## src/rtl/divmod_share_ctrl_pkg.sv

```systemverilog
// Shared types and constants for the controller that time-shares one divider
// between the CPU execute stage (requester 0) and the helper unit (requester 1).
package divmod_share_ctrl_pkg;

  localparam int DIV_SHARE_NUM_REQ = 2;
  localparam int DIV_SHARE_W       = 64;
  localparam int DIV_SHARE_OP32_W  = 32;

  typedef enum logic [1:0] {
    IDLE  = 2'd0,
    ISSUE = 2'd1,
    WAIT  = 2'd2,
    RESP  = 2'd3
  } div_share_state_e;

  typedef struct packed {
    logic                   sgn;
    logic                   is64;
    logic [DIV_SHARE_W-1:0] num;
    logic [DIV_SHARE_W-1:0] denom;
  } div_share_req_t;

  typedef struct packed {
    logic [DIV_SHARE_W-1:0] quot;
    logic [DIV_SHARE_W-1:0] rem;
    logic                   dbz;
  } div_share_rsp_t;

  function automatic logic [DIV_SHARE_NUM_REQ-1:0] req_onehot(input logic id);
    logic [DIV_SHARE_NUM_REQ-1:0] vec_s;
    if (id) vec_s = 2'b10;
    else    vec_s = 2'b01;
    return vec_s;
  endfunction

endpackage

```

## src/rtl/divmod_share_ctrl_rr_pick.sv

```systemverilog
// Two-way round-robin picker: a lone request wins outright; on a tie the
// requester that was not served last wins.
module divmod_share_ctrl_rr_pick
  import divmod_share_ctrl_pkg::*;
(
  input  logic [DIV_SHARE_NUM_REQ-1:0] valid,
  input  logic                         last_grant,
  output logic                         grant,
  output logic                         any
);

  // Grant selection.
  always_comb begin
    grant = 1'b0;
    case (valid)
      2'b01:   grant = 1'b0;
      2'b10:   grant = 1'b1;
      2'b11:   grant = ~last_grant;
      default: grant = 1'b0;
    endcase
    any = |valid;
  end

endmodule

```

## src/rtl/divmod_share_ctrl.sv

```systemverilog
// Arbitrates two requesters onto one shared divider, prepares 32/64-bit
// operands, short-circuits divide-by-zero and returns results per requester.
module divmod_share_ctrl
  import divmod_share_ctrl_pkg::*;
#(
  parameter int DIV_W  = DIV_SHARE_W,
  parameter int OP32_W = DIV_SHARE_OP32_W
) (
  input  logic                                    clk,
  input  logic                                    rst_n,
  input  logic [DIV_SHARE_NUM_REQ-1:0]            req_valid,
  output logic [DIV_SHARE_NUM_REQ-1:0]            req_ready,
  input  logic [DIV_SHARE_NUM_REQ-1:0]            req_sgn,
  input  logic [DIV_SHARE_NUM_REQ-1:0]            req_is64,
  input  logic [DIV_SHARE_NUM_REQ-1:0][DIV_W-1:0] req_num,
  input  logic [DIV_SHARE_NUM_REQ-1:0][DIV_W-1:0] req_denom,
  output logic [DIV_SHARE_NUM_REQ-1:0]            rsp_valid,
  input  logic [DIV_SHARE_NUM_REQ-1:0]            rsp_ready,
  output logic [DIV_W-1:0]                        rsp_quot,
  output logic [DIV_W-1:0]                        rsp_rem,
  output logic                                    rsp_dbz,
  output logic                                    div_enable,
  output logic                                    div_unsgn_or_sgn,
  output logic [DIV_W-1:0]                        div_num,
  output logic [DIV_W-1:0]                        div_denom,
  input  logic [DIV_W-1:0]                        div_quot,
  input  logic [DIV_W-1:0]                        div_rem,
  input  logic                                    div_can_accept_cmd,
  input  logic                                    div_data_ready
);

  localparam int EXT_W = DIV_W - OP32_W;

  function automatic logic [DIV_W-1:0] extend_operand(input logic [DIV_W-1:0] raw,
                                                      input logic is64, input logic sgn);
    logic [DIV_W-1:0] ext_s;
    if (is64)     ext_s = raw;
    else if (sgn) ext_s = {{EXT_W{raw[OP32_W-1]}}, raw[OP32_W-1:0]};
    else          ext_s = {{EXT_W{1'b0}}, raw[OP32_W-1:0]};
    return ext_s;
  endfunction

  function automatic logic [DIV_W-1:0] fit_result(input logic [DIV_W-1:0] raw, input logic is64);
    logic [DIV_W-1:0] fit_s;
    if (is64) fit_s = raw;
    else      fit_s = {{EXT_W{1'b0}}, raw[OP32_W-1:0]};
    return fit_s;
  endfunction

  div_share_state_e state_r, state_nxt_s;
  div_share_req_t   op_r;
  div_share_rsp_t   rsp_r;
  logic             last_grant_r;
  logic             id_r;
  logic             grant_s;
  logic             any_s;
  logic             accept_s;
  logic             sel_sgn_s;
  logic             sel_is64_s;
  logic             dbz_s;
  logic [DIV_W-1:0] sel_num_s;
  logic [DIV_W-1:0] sel_denom_s;
  logic [DIV_W-1:0] ext_num_s;
  logic [DIV_W-1:0] ext_denom_s;
  logic [DIV_W-1:0] dbz_quot_s;

  divmod_share_ctrl_rr_pick u_rr_pick (
    .valid      (req_valid),
    .last_grant (last_grant_r),
    .grant      (grant_s),
    .any        (any_s)
  );

  // Operand preparation for the currently granted requester.
  always_comb begin
    sel_sgn_s   = req_sgn[grant_s];
    sel_is64_s  = req_is64[grant_s];
    sel_num_s   = req_num[grant_s];
    sel_denom_s = req_denom[grant_s];
    ext_num_s   = extend_operand(sel_num_s, sel_is64_s, sel_sgn_s);
    ext_denom_s = extend_operand(sel_denom_s, sel_is64_s, sel_sgn_s);
    dbz_s       = (ext_denom_s == {DIV_W{1'b0}});
    dbz_quot_s  = sel_is64_s ? {DIV_W{1'b1}} : {{EXT_W{1'b0}}, {OP32_W{1'b1}}};
    accept_s    = rst_n && (state_r == IDLE) && any_s && req_valid[grant_s];
  end

  // State register.
  always_ff @(posedge clk) begin
    if (!rst_n) state_r <= IDLE;
    else        state_r <= state_nxt_s;
  end

  // Next-state and handshake strobes.
  always_comb begin
    state_nxt_s = state_r;
    req_ready   = 2'b00;
    rsp_valid   = 2'b00;
    div_enable  = 1'b0;
    case (state_r)
      IDLE: begin
        if (any_s && rst_n) req_ready[grant_s] = 1'b1;
        if (accept_s) state_nxt_s = dbz_s ? RESP : ISSUE;
        else          state_nxt_s = IDLE;
      end
      ISSUE: begin
        if (div_can_accept_cmd) begin
          div_enable  = 1'b1;
          state_nxt_s = WAIT;
        end else begin
          state_nxt_s = ISSUE;
        end
      end
      WAIT: begin
        if (div_data_ready) state_nxt_s = RESP;
        else                state_nxt_s = WAIT;
      end
      RESP: begin
        rsp_valid = req_onehot(id_r);
        if (rsp_ready[id_r]) state_nxt_s = IDLE;
        else                 state_nxt_s = RESP;
      end
      default: state_nxt_s = IDLE;
    endcase
  end

  // Command latch, result capture and round-robin history.
  always_ff @(posedge clk) begin
    if (!rst_n) begin
      op_r         <= '0;
      rsp_r        <= '0;
      id_r         <= 1'b0;
      last_grant_r <= 1'b1;
    end else begin
      case (state_r)
        IDLE: begin
          if (accept_s) begin
            id_r       <= grant_s;
            op_r.sgn   <= sel_sgn_s;
            op_r.is64  <= sel_is64_s;
            op_r.num   <= ext_num_s;
            op_r.denom <= ext_denom_s;
            // Zero divisor never reaches the divider; the answer is fixed here.
            if (dbz_s) begin
              rsp_r.quot <= dbz_quot_s;
              rsp_r.rem  <= fit_result(sel_num_s, sel_is64_s);
              rsp_r.dbz  <= 1'b1;
            end
          end
        end
        WAIT: begin
          if (div_data_ready) begin
            rsp_r.quot <= fit_result(div_quot, op_r.is64);
            rsp_r.rem  <= fit_result(div_rem, op_r.is64);
            rsp_r.dbz  <= 1'b0;
          end
        end
        RESP: begin
          if (rsp_ready[id_r]) last_grant_r <= id_r;
        end
        default: begin
        end
      endcase
    end
  end

  assign div_unsgn_or_sgn = op_r.sgn;
  assign div_num          = op_r.num;
  assign div_denom        = op_r.denom;
  assign rsp_quot         = rsp_r.quot;
  assign rsp_rem          = rsp_r.rem;
  assign rsp_dbz          = rsp_r.dbz;

endmodule

```

## config.mk

```make
export PLATFORM = asap7
export DESIGN_NAME = divmod_share_ctrl
export DESIGN_NICKNAME = d
export VERILOG_FILES = /design/src/rtl/divmod_share_ctrl_pkg.sv /design/src/rtl/divmod_share_ctrl_rr_pick.sv /design/src/rtl/divmod_share_ctrl.sv
export SDC_FILE = /design/constraint.sdc
export NUM_CORES = 1
export LEC_CHECK = 0
export ABC_AREA = 1
export BUFFER_PORTS_ARGS = -buffer_cell BUFx2_ASAP7_75t_R
export CAP_MARGIN = 20
export CORE_ASPECT_RATIO = 1.25
export CORE_MARGIN = 2
export CORE_UTILIZATION = 32
export CORNER = BC
export DETAILED_ROUTE_END_ITERATION = 16
export PLACE_DENSITY = 0.66
export SYNTH_ARGS = -nofsm -noshare
export SYNTH_HDL_FRONTEND = slang
export SYNTH_SLANG_ARGS = --single-unit
```

## constraint.sdc

```tcl
# times in ps, capacitances in fF
create_clock -name clk -period 502 [get_ports clk]
set_input_delay 150.6 -clock clk [delete_from_list [all_inputs] [get_ports clk]]
set_output_delay 150.6 -clock clk [all_outputs]
set_load 2 [all_outputs]
```

==> flow_metrics.py, run 1 <==
metrics = {
    "status": {
        "status": "complete, no violations",
    },
    "timing": {
        "min_period_ps": 430.5,
        "hold_viol": 0,
        "fin_skew_ps": 7.706,
        "fmax_mhz": 2323,
        "rsz0062_at_grt": "no",
        "tns_ps": 0,
        "slew_headroom_pct": 35.20,
        "worstMarginPinSlew_ps": 207.4,
        "fin_ws_ps": 71.51,
        "period_share_pct": 85.76,
        "finalSetupViolations": 0,
        "finalMaxSlewViolations": 0,
    },
    "drt": {
        "dr.first_iter.drc_count": 408,
        "top_layer": "M6",
        "dr_wl_m3_um": 3613,
        "ant_nets": 0,
        "viasPerCell": 6.922,
        "wl_per_cell_um": 2.891,
        "vias": 19860,
        "drc": 0,
        "wl_um": 8293,
        "drtPass1Iterations": 4,
        "m4_length_um": 1199,
        "wl_m2_um": 2919,
    },
    "power_and_ir_drop": {
        "vdd_drop_max_mv": 2.660,
        "power_density_mw_per_mm2": 8276,
        "power_leakage_uw": 0.1763,
    },
    "die": {
        "die_y_um": 34.75,
        "coreArea_um2": 748.0,
        "dieArea_um2": 993.6,
        "start_util_pct": 32.35,
        "die_w_um": 28.60,
        "rows": 113,
        "io_pins": 659,
    },
    "grt": {
        "grt_max_degree": 71,
        "grt_pass1_vias": 17730,
        "track_usage_pct": 9.540,
        "grt-ovfl-total": 0,
        "grt_pass1_wl_um": 11610,
    },
    "critical_path": {
        "crit_required_ps": 351,
        "crit_type": "in -> out",
        "crit_chain": "BUFx2 -> INVx1 -> OAI21x1 -> BUFx3 -> NOR2x1 -> BUFx2",
        "worst_path_most_repeated_cell": "BUFx2",
        "cp-start-kind": "input pin",
        "timing.rr.start": "state_r[1]$_SDFF_PN0_",
        "critPathMaxFanout": 20,
        "crit_slowest_cell": "OAI21x1",
        "crit_path_max_incr_delay_ps": 32,
        "worst_setup_path_end_kind": "primary output",
        "r2r_cells": 8,
        "r2r_slack_ps": 152,
        "cp.arrival_ps": 280,
        "r2r_end": "rsp_rem[23]$_SDFFE_PN0P_",
    },
    "cts": {
        "clk_pin_slew_ps": 15,
        "cts_tree": "built",
        "cts_root_buf": "BUFx8",
        "cts-htree-levels": 1,
        "cts_buffers": 16,
        "clkLatencyLatePin_ps": 68,
        "cts_sinks": 263,
        "cts-resized-gates": 0,
        "hold_buffers": 0,
        "cts_buffer_depth": 3,
        "postCtsSetupBuffers": 0,
    },
    "cells_and_area": {
        "final_common_cell": "BUFx2",
        "antenna_cells": 0,
        "multi_input_area_um2": 124.8,
        "drive_gt1_share_pct": 32.16,
        "ff_latch_area_um2": 76.69,
        "mostFrequentLayoutCells": "BUFx2 (658), INVx1 (395), AO21x1 (337)",
        "final_cells": 2869,
        "area_growth_pct": 18.95,
        "nFillCells": 3853,
        "nets": 3029,
    },
    "logic_synthesis": {
        "synth_seq_cells": 263,
        "avgSynthCellArea_um2": 0.1103,
        "syn-cell-area_um2": 242.0,
        "synth_nets": 2590,
        "yosys_warnings": 1,
        "syn_inst": 2194,
        "ys_seq_area_share_pct": 31.69,
        "async_flop_share_pct": 0,
        "yosys.cell_types.count": 21,
        "synth_ff_type": "DFFHQNx1",
    },
    "hold_path": {
        "whs_path_depth": 1,
        "min_to": "rsp_quot[10]$_SDFFE_PN0P_",
        "hold_path_class": "reg -> reg",
        "hold_path_startpoint": "rsp_quot[10]$_SDFFE_PN0P_",
    },
    "place": {
        "gp_congestion": 0.5957,
        "dp_cells": 2841,
        "hpwlAfterDp_um": 6713,
        "portBuffers": 658,
        "dp_slack_ps": 40.45,
    },
    "flow_run": {
        "drv_cap": 0,
    },
}
==> cells in the mapped netlist, types with 7 or more instances <==
| cell | count | share of area (%) |
|---|---|---|
| INVx1 | 398 | 7.2 |
| AO21x1 | 339 | 12 |
| NAND2x1 | 195 | 7.0 |
| AO32x1 | 32 | 1.5 |
| AND3x1 | 131 | 4.7 |
| AOI21x1 | 155 | 7.5 |
| OA21x2 | 7 | 0.30 |
| OA211x2 | 17 | 0.82 |
| NOR2x1 | 40 | 1.4 |
| OAI21x1 | 145 | 7.0 |
| AND2x2 | 66 | 2.4 |
| BUFx3 | 15 | 0.54 |
| DFFHQNx1 | 263 | 32 |
| BUFx4f | 8 | 0.39 |
| NAND3x1 | 97 | 6.4 |
| BUFx2 | 279 | 8.4 |
==> worst max path at each step <==
stage / start / endpoint
after global routing: req_valid[0] / req_ready[1]
after floorplan: req_valid[0] / req_ready[1]
final: req_valid[0] / req_ready[1]
after CTS: req_valid[0] / req_ready[1]
after detailed placement: req_valid[0] / rsp_quot[34]$_SDFFE_PN0P_
after global placement: req_valid[0] / rsp_rem[45]$_SDFFE_PN0P_
==> per-stage QoR <==
| stage | cell area (µm²) | total power [µW] | utilization [%] | hold WS, ps |
|---|---|---|---|---|
| CTS | 287.9 | 2396 | 38.49 | 36.43 |
| floorplan | 242.0 | 1551 | - | 35.13 |
| finish | 287.9 | 2382 | 38.49 | 36.22 |
| detailed placement | 280.7 | 1728 | 37.53 | 36.14 |
| global placement | 280.7 | 1727 | 37.53 | 35.93 |
| global route | 287.9 | 2447 | 38.49 | 36.83 |
==> layer usage <==
layer	global-route usage, %	up-vias
M1	-	7773
M5	3.424	6
M6	0.04869	0
M4	5.722	347
M2	19.54	10360
M7	0.01126	-
M3	18.17	1369
==> final cells by class <==
class	count	area share, %
Inverter	399	6.098
Multi-Input combinational cell	1227	43.37
Clock buffer	22	2.208
Tap cell	226	2.289
Clock inverter	6	0.2786
Sequential cell	263	26.64
Timing Repair Buffer	726	19.11
==> worst max-delay path: cells and delay by family <==
| family | cells | cell delay, ps |
|---|---|---|
| buffers and inverters | 4 | 73 |
| AO/OA/AOI/OAI | 1 | 32 |
| AND/OR/NAND/NOR | 1 | 18 |
==> power breakdown <==
part / total (µW) / switching (µW) / leakage [µW] / internal (µW)
registers: 921 / 25.1 / 0.0428 / 896
clock network: 686 / 318 / 0.00685 / 368
logic: 776 / 461 / 0.127 / 314
total: 2380 / 804 / 0.176 / 1580
==> kinds of logic (layout without fill, tap and decap cells) <==
group           Yosys count  in the layout  share of synthesized area (%)
flops                   263            263                          31.69
buf+inv                 704           1153                          16.73
compound gates          696            696                          29.43
simple gates            531            531                          22.15
==> sequential cells by signal (all words and copies together) (netlist names) <==
register	flops
id_r	1
last_grant_r	1
op_r	1
rsp_dbz	1
div_num	64
state_r	2
div_unsgn_or_sgn	1
div_denom	64
rsp_quot	64
rsp_rem	64
No activity file was read; power rests on OpenSTA's default activity.
==> run 2, diff against run 1 <==
--- a/config.mk
+++ b/config.mk
@@ -10,10 +10,10 @@
 export CAP_MARGIN = 20
 export CORE_ASPECT_RATIO = 1.25
 export CORE_MARGIN = 2
-export CORE_UTILIZATION = 32
+export CORE_UTILIZATION = 36
 export CORNER = BC
 export DETAILED_ROUTE_END_ITERATION = 16
-export PLACE_DENSITY = 0.66
+export PLACE_DENSITY = 0.71
 export SYNTH_ARGS = -nofsm -noshare
 export SYNTH_HDL_FRONTEND = slang
 export SYNTH_SLANG_ARGS = --single-unit
==> run 2 against run 1 <==
- flip-flop and latch count stayed put
- die area is 9.7% lower
- first-iteration DRC count is 21% lower
- combinational power hardly changed
- worst setup slack worse by 6.3 ps
- critical endpoint is now rsp_rem[37]$_SDFFE_PN0P_
- fmax is 1.4% lower
- clock-buffer cell count is 1 higher
- clock power is 10% lower
- clock skew is 2.6 ps lower
- cell count is 0.80% lower
- via count hardly changed
==> flow_metrics.py, run 2 (synthesis results as in run 1) <==
metrics = {
    "die": {
        "die_y_um": 32.99,
        "dieArea_um2": 896.9,
        "die_w_um": 27.19,
        "rows": 106,
        "io_pins": 659,
        "coreArea_um2": 661.5,
        "start_util_pct": 36.59,
    },
    "cells_and_area": {
        "mostFrequentLayoutCells": "BUFx2 (661), INVx1 (395), AO21x1 (337)",
        "antenna_cells": 0,
        "area_growth_pct": 18.27,
        "nets": 3023,
        "drive_gt1_share_pct": 31.93,
        "final_common_cell": "BUFx2",
    },
    "critical_path": {
        "critical_path.top_delay_family": "simple AND/OR/NAND/NOR gates",
        "crit_slowest_cell": "NAND3x1",
        "crit_chain": "BUFx2 -> INVx1 -> OAI21x1 -> BUFx6f -> NAND2x1 -> INVx1 -> NOR2x1 -> AOI21x1 -> NOR2x1 -> NAND2x1 -> NOR2x1 -> NAND2x1 -> OAI21x1 -> BUFx24 -> NAND3x1 -> AOI21x1",
        "critPathMaxFanout": 45,
        "critPathBufInv": 5,
        "crit_path_max_incr_delay_ps": 36,
        "crit_type": "in -> reg",
        "crit_required_ps": 560,
        "cp.arrival_ps": 495,
        "worst_setup_path_end_kind": "register",
        "cp-start-kind": "input pin",
    },
    "hold_path": {
        "hold_path_class": "reg -> reg",
    },
    "drt": {
        "dr.first_iter.drc_count": 321,
        "drtPass1Iterations": 6,
        "ant_nets": 0,
        "viasPerCell": 6.976,
        "vias": 19860,
        "m4_length_um": 1258,
        "drc": 0,
        "dr_wl_m3_um": 3263,
        "wl_per_cell_um": 2.812,
        "wl_m2_um": 2822,
        "wl_um": 8004,
    },
    "power_and_ir_drop": {
        "power_leakage_uw": 0.1755,
        "clkPwrFrac_pct": 26.6,
        "vdd_drop_max_mv": 2.758,
        "total_power_uw": 2310,
        "seqPwrFrac_pct": 39.9,
        "switchingPower_uw": 769.7,
        "pwr-share-comb_pct": 33.5,
        "intPower_uw": 1540,
        "swShare_pct": 33.33,
        "power_density_mw_per_mm2": 8069,
    },
    "cts": {
        "cts-htree-levels": 1,
        "cts_buffers": 15,
        "cts_buffer_depth": 3,
        "clkLatencyLatePin_ps": 64,
        "clk_pin_slew_ps": 16,
        "postCtsSetupBuffers": 0,
        "cts-resized-gates": 0,
        "cts_tree": "built",
        "cts_root_buf": "BUFx8",
        "hold_buffers": 0,
        "cts_sinks": 263,
    },
    "timing": {
        "finalSetupViolations": 0,
        "fin_skew_ps": 5.139,
        "rsz0062_at_grt": "no",
        "min_period_ps": 436.8,
        "hold_viol": 0,
        "tns_ps": 0,
        "worstMarginPinSlew_ps": 234.8,
        "period_share_pct": 87.01,
        "fmax_mhz": 2289,
        "finalMaxSlewViolations": 0,
        "slew_headroom_pct": 26.63,
    },
    "grt": {
        "track_usage_pct": 10.17,
        "grt_max_degree": 93,
        "grt_pass1_vias": 17660,
        "grt-ovfl-total": 0,
        "grt_pass1_wl_um": 11210,
    },
    "place": {
        "hpwlAfterDp_um": 6310,
        "gp_congestion": 0.5936,
        "portBuffers": 658,
    },
    "flow_run": {
        "drv_cap": 0,
    },
    "status": {
        "status": "complete, no violations",
    },
}
[run 2: cell count changes in the layout (fill, tap and decap cells not counted), sizes merged]
cell,previous run,this run
CKINVDC,1,0
BUF,748,744
INV,404,400
[run 2: metrics by stage]
| stage | hold slack, ps | utilization, % | instances | area (µm²) | setup WS, ps |
|---|---|---|---|---|---|
| final | 36.16 | 43.27 | 2846 | 286.2 | 65.21 |
| after global routing | 37.33 | 43.27 | 2846 | 286.2 | 69.15 |
| after CTS | 36.47 | 43.27 | 2846 | 286.2 | 75.74 |
| after detailed placement | 36.23 | 42.37 | 2822 | 280.3 | 26.26 |
| after global placement | 35.88 | 42.37 | 2822 | 280.3 | 32.43 |
| after floorplan | 35.13 | - | 2194 | 242.0 | 52.13 |
[run 2: final cells by class]
| cell class | count | area [µm²] |
|---|---|---|
| clock buffer | 23 | 5.847 |
| clock inverter | 1 | 0.1021 |
| fill | 3428 | 375.2 |
| inverter | 399 | 17.55 |
| multi-input combinational | 1227 | 124.8 |
| sequential | 263 | 76.69 |
| tap | 212 | 6.182 |
| timing repair buffer | 721 | 55.00 |
[run 2: worst paths after layout]
path / start / to / slack (ps) / cells past startpoint
max: req_valid[0] / rsp_rem[37]$_SDFFE_PN0P_ / 65 / 16
min: rsp_quot[1]$_SDFFE_PN0P_ / rsp_quot[1]$_SDFFE_PN0P_ / 36 / 1
max reg2reg: last_grant_r$_SDFFE_PN1P_ / rsp_rem[37]$_SDFFE_PN0P_ / 126 / 15
min reg2reg: rsp_quot[1]$_SDFFE_PN0P_ / rsp_quot[1]$_SDFFE_PN0P_ / 36 / 1
[run 2: power by group through the flow]
stage	registers [µW]	clock network (µW)	logic, µW
after floorplan	947	0	604
after global placement	948	0	775
after detailed placement	949	0	776
after CTS	923	622	778
after global routing	924	642	811
final	922	614	774
[run 2: worst register-to-register path: cells and delay by family (launching register included)]
family          cells  stage delay [ps]
simple gates        7              167
buf+inv             4               92
compound gates      4               71
flops               1               43
[run 2: layer usage]
metal / global-route usage [%] / share of wire (%)
M2: 21.68 / 35
M5: 4.576 / 8.2
M6: 0 / 0
M7: 0 / 0
M4: 6.012 / 16
M3: 18.09 / 41
==> run 3, diff against run 2 <==
--- a/config.mk
+++ b/config.mk
@@ -16,4 +16,6 @@
 export PLACE_DENSITY = 0.71
 export SYNTH_ARGS = -nofsm -noshare
 export SYNTH_HDL_FRONTEND = slang
+export SYNTH_HIERARCHICAL = 1
+export SYNTH_MINIMUM_KEEP_SIZE = 0
 export SYNTH_SLANG_ARGS = --single-unit
==> run 3 against run 2 <==
- the flow now finishes with violations (slew limit)
- sequential power shrank 5.6%
- clock power rose by 7.0%
- clock skew increased by 3.5 ps
- via count rose by 4.4%
- critical endpoint is now div_denom[61]$_SDFFE_PN0P_
- flip-flop and latch count did not move
- combinational power shrank 18%
==> flow_metrics.py, run 3 <==
metrics = {
    "status": {
        "status": "finished with violations",
        "violations": "slew limit",
    },
    "cts": {
        "cts_buffers": 16,
        "cts-resized-gates": 0,
        "cts_sinks": 263,
        "postCtsSetupBuffers": 0,
        "cts_tree": "built",
        "cts-htree-levels": 1,
        "clkLatencyLatePin_ps": 68,
        "hold_buffers": 0,
        "clk_pin_slew_ps": 15,
        "cts_root_buf": "BUFx8",
        "cts_buffer_depth": 3,
    },
    "cells_and_area": {
        "final_common_cell": "BUFx2",
        "drive_gt1_share_pct": 37.27,
        "area_growth_pct": 17.53,
        "mostFrequentLayoutCells": "BUFx2 (659), INVx1 (363), DFFHQNx1 (263)",
        "antenna_cells": 0,
        "nets": 2991,
    },
    "critical_path": {
        "r2r_cells": 9,
        "r2r_end": "div_denom[61]$_SDFFE_PN0P_",
        "worst_setup_path_end_kind": "register",
        "crit_required_ps": 564,
        "timing.rr.start": "last_grant_r$_SDFFE_PN1P_",
        "r2r_slack_ps": 113,
        "cp-start-kind": "input pin",
        "critPathMaxFanout": 62,
        "cp.arrival_ps": 507,
        "crit_type": "in -> reg",
    },
    "logic_synthesis": {
        "synth_ff_type": "DFFHQNx1",
        "yosys_warnings": 33,
        "synth_nets": 2572,
        "syn_inst": 2176,
        "ys_seq_area_share_pct": 30.55,
        "synth_seq_cells": 263,
        "syn-cell-area_um2": 251.0,
        "synthDominantCellAreaShare_pct": 30.55,
        "avgSynthCellArea_um2": 0.1154,
        "ys_top_cells_by_count": "INVx1 (364), BUFx2 (273), DFFHQNx1 (263)",
        "synth_most_common_cell": "INVx1",
        "yosysTopAreaCell": "DFFHQNx1",
        "async_flop_share_pct": 0,
        "synth_area_leaders": "DFFHQNx1 (31%), AOI21x1 (9.6%), BUFx2 (7.9%), OAI21x1 (6.9%), NOR2x1 (6.6%)",
        "yosys.cell_types.count": 28,
    },
    "place": {
        "portBuffers": 658,
        "dp_slack_ps": 17.09,
        "hpwlAfterDp_um": 6730,
        "gp_congestion": 0.6227,
    },
    "power_and_ir_drop": {
        "seqPwrFrac_pct": 40.3,
        "power_density_mw_per_mm2": 7313,
        "intPower_uw": 1455,
        "power_leakage_uw": 0.1798,
        "switchingPower_uw": 702.8,
        "vdd_drop_max_mv": 3.304,
        "swShare_pct": 32.57,
        "pwr-share-comb_pct": 29.2,
        "clkPwrFrac_pct": 30.4,
    },
    "timing": {
        "worstMarginPinSlew_ps": 328.2,
        "min_period_ps": 444.7,
        "hold_viol": 0,
        "period_share_pct": 88.59,
        "finalMaxSlewViolations": 16,
        "fin_skew_ps": 8.600,
        "tns_ps": 0,
        "rsz0062_at_grt": "no",
        "fmax_mhz": 2249,
        "finalSetupViolations": 0,
        "slew_headroom_pct": -2.568,
        "fin_ws_ps": 57.28,
    },
    "drt": {
        "vias": 20720,
        "ant_nets": 0,
        "dr.first_iter.drc_count": 464,
        "wl_um": 8451,
        "wl_per_cell_um": 2.996,
        "dr_wl_m3_um": 3690,
        "viasPerCell": 7.346,
        "drtPass1Iterations": 6,
        "m4_length_um": 1378,
        "drc": 0,
        "wl_m2_um": 2899,
    },
    "die": {
        "dieArea_um2": 925.9,
        "coreArea_um2": 686.5,
        "die_w_um": 27.62,
        "die_y_um": 33.52,
        "io_pins": 659,
        "start_util_pct": 36.57,
        "rows": 108,
    },
    "hold_path": {
        "min_to": "rsp_quot[1]$_SDFFE_PN0P_",
        "hold_path_class": "reg -> reg",
        "whs_path_depth": 1,
        "hold_path_startpoint": "rsp_quot[1]$_SDFFE_PN0P_",
    },
    "grt": {
        "grt-ovfl-total": 0,
        "track_usage_pct": 10.35,
        "grt_max_degree": 132,
        "grt_pass1_wl_um": 11920,
        "grt_pass1_vias": 18810,
    },
    "flow_run": {
        "drv_cap": 0,
    },
}
## run 3: changes by cell type after synthesis, moves of 51 or more
cell / before / now
AO221x1: 1 / 63
AO21x1: 339 / 165
OA21x2: 7 / 74
AND3x1: 131 / 5
AOI21x1: 155 / 206
NOR2x1: 40 / 188
NAND2x1: 195 / 88
## run 3: critical path, cell delays in order
cell	delay [ps]
BUFx2	15
INVx2	6
AOI21x1	24
INVx3	29
BUFx3	35
AO21x1	29
NAND2x2	14
INVx3	10
BUFx6f	18
OA211x2	69
## run 3: final cells by class
type | instances | area, µm²
tap | 216 | 6.299
multi-input combinational | 1237 | 134.4
fill | 3384 | 391.5
timing repair buffer | 709 | 54.59
clock inverter | 5 | 0.6998
inverter | 368 | 16.24
sequential | 263 | 76.69
clock buffer | 23 | 6.109
## run 3: how the worst max path moves through the flow
stage	start	endpoint	cells after the start
6_report	req_valid[1]	div_denom[61]$_SDFFE_PN0P_	10
4_1_cts	req_valid[1]	req_ready[1]	6
3_3_place_gp	req_valid[1]	rsp_quot[17]$_SDFFE_PN0P_	15
5_1_grt	req_valid[1]	rsp_rem[34]$_SDFFE_PN0P_	15
3_5_place_dp	req_valid[1]	rsp_quot[21]$_SDFFE_PN0P_	15
2_1_floorplan	req_valid[1]	req_ready[1]	9
## run 3: kinds of logic (layout without fill, tap and decap cells)
family	after synthesis	count (layout)	share of synthesized area, %
compound gates	763	763	33.98
buf+inv	676	1105	15.97
simple gates	474	474	19.50
flops	263	263	30.55
## run 3: power by group through the flow
stage	Sequential (µW)	Clock [µW]	Combinational (µW)
2_1_floorplan	895	0	488
3_3_place_gp	897	0	623
3_5_place_dp	897	0	628
4_1_cts	872	663	630
5_1_grt	871	686	656
6_report	870	657	631
## run 3: metal layers
layer,up-vias,share of wire [%],GRT usage (%)
M7,-,0,0
M1,7835,-,-
M3,1677,44,19.72
M5,2,5.7,3.264
M2,10870,34,21.69
M4,337,16,6.111
M6,0,0,0
## run 3: through the flow
stage | cells | total power (µW) | hold slack, ps | instance area, µm² | util, %
CTS | 2820 | 2164 | 36.47 | 294.7 | 42.93
global route | 2821 | 2213 | 37.14 | 295.1 | 42.98
floorplan | 2176 | 1383 | 35.13 | 251.0 | -
global placement | 2792 | 1520 | 35.92 | 287.9 | 41.94
finish | 2821 | 2158 | 36.18 | 295.1 | 42.98
detailed placement | 2792 | 1525 | 36.27 | 287.9 | 41.94
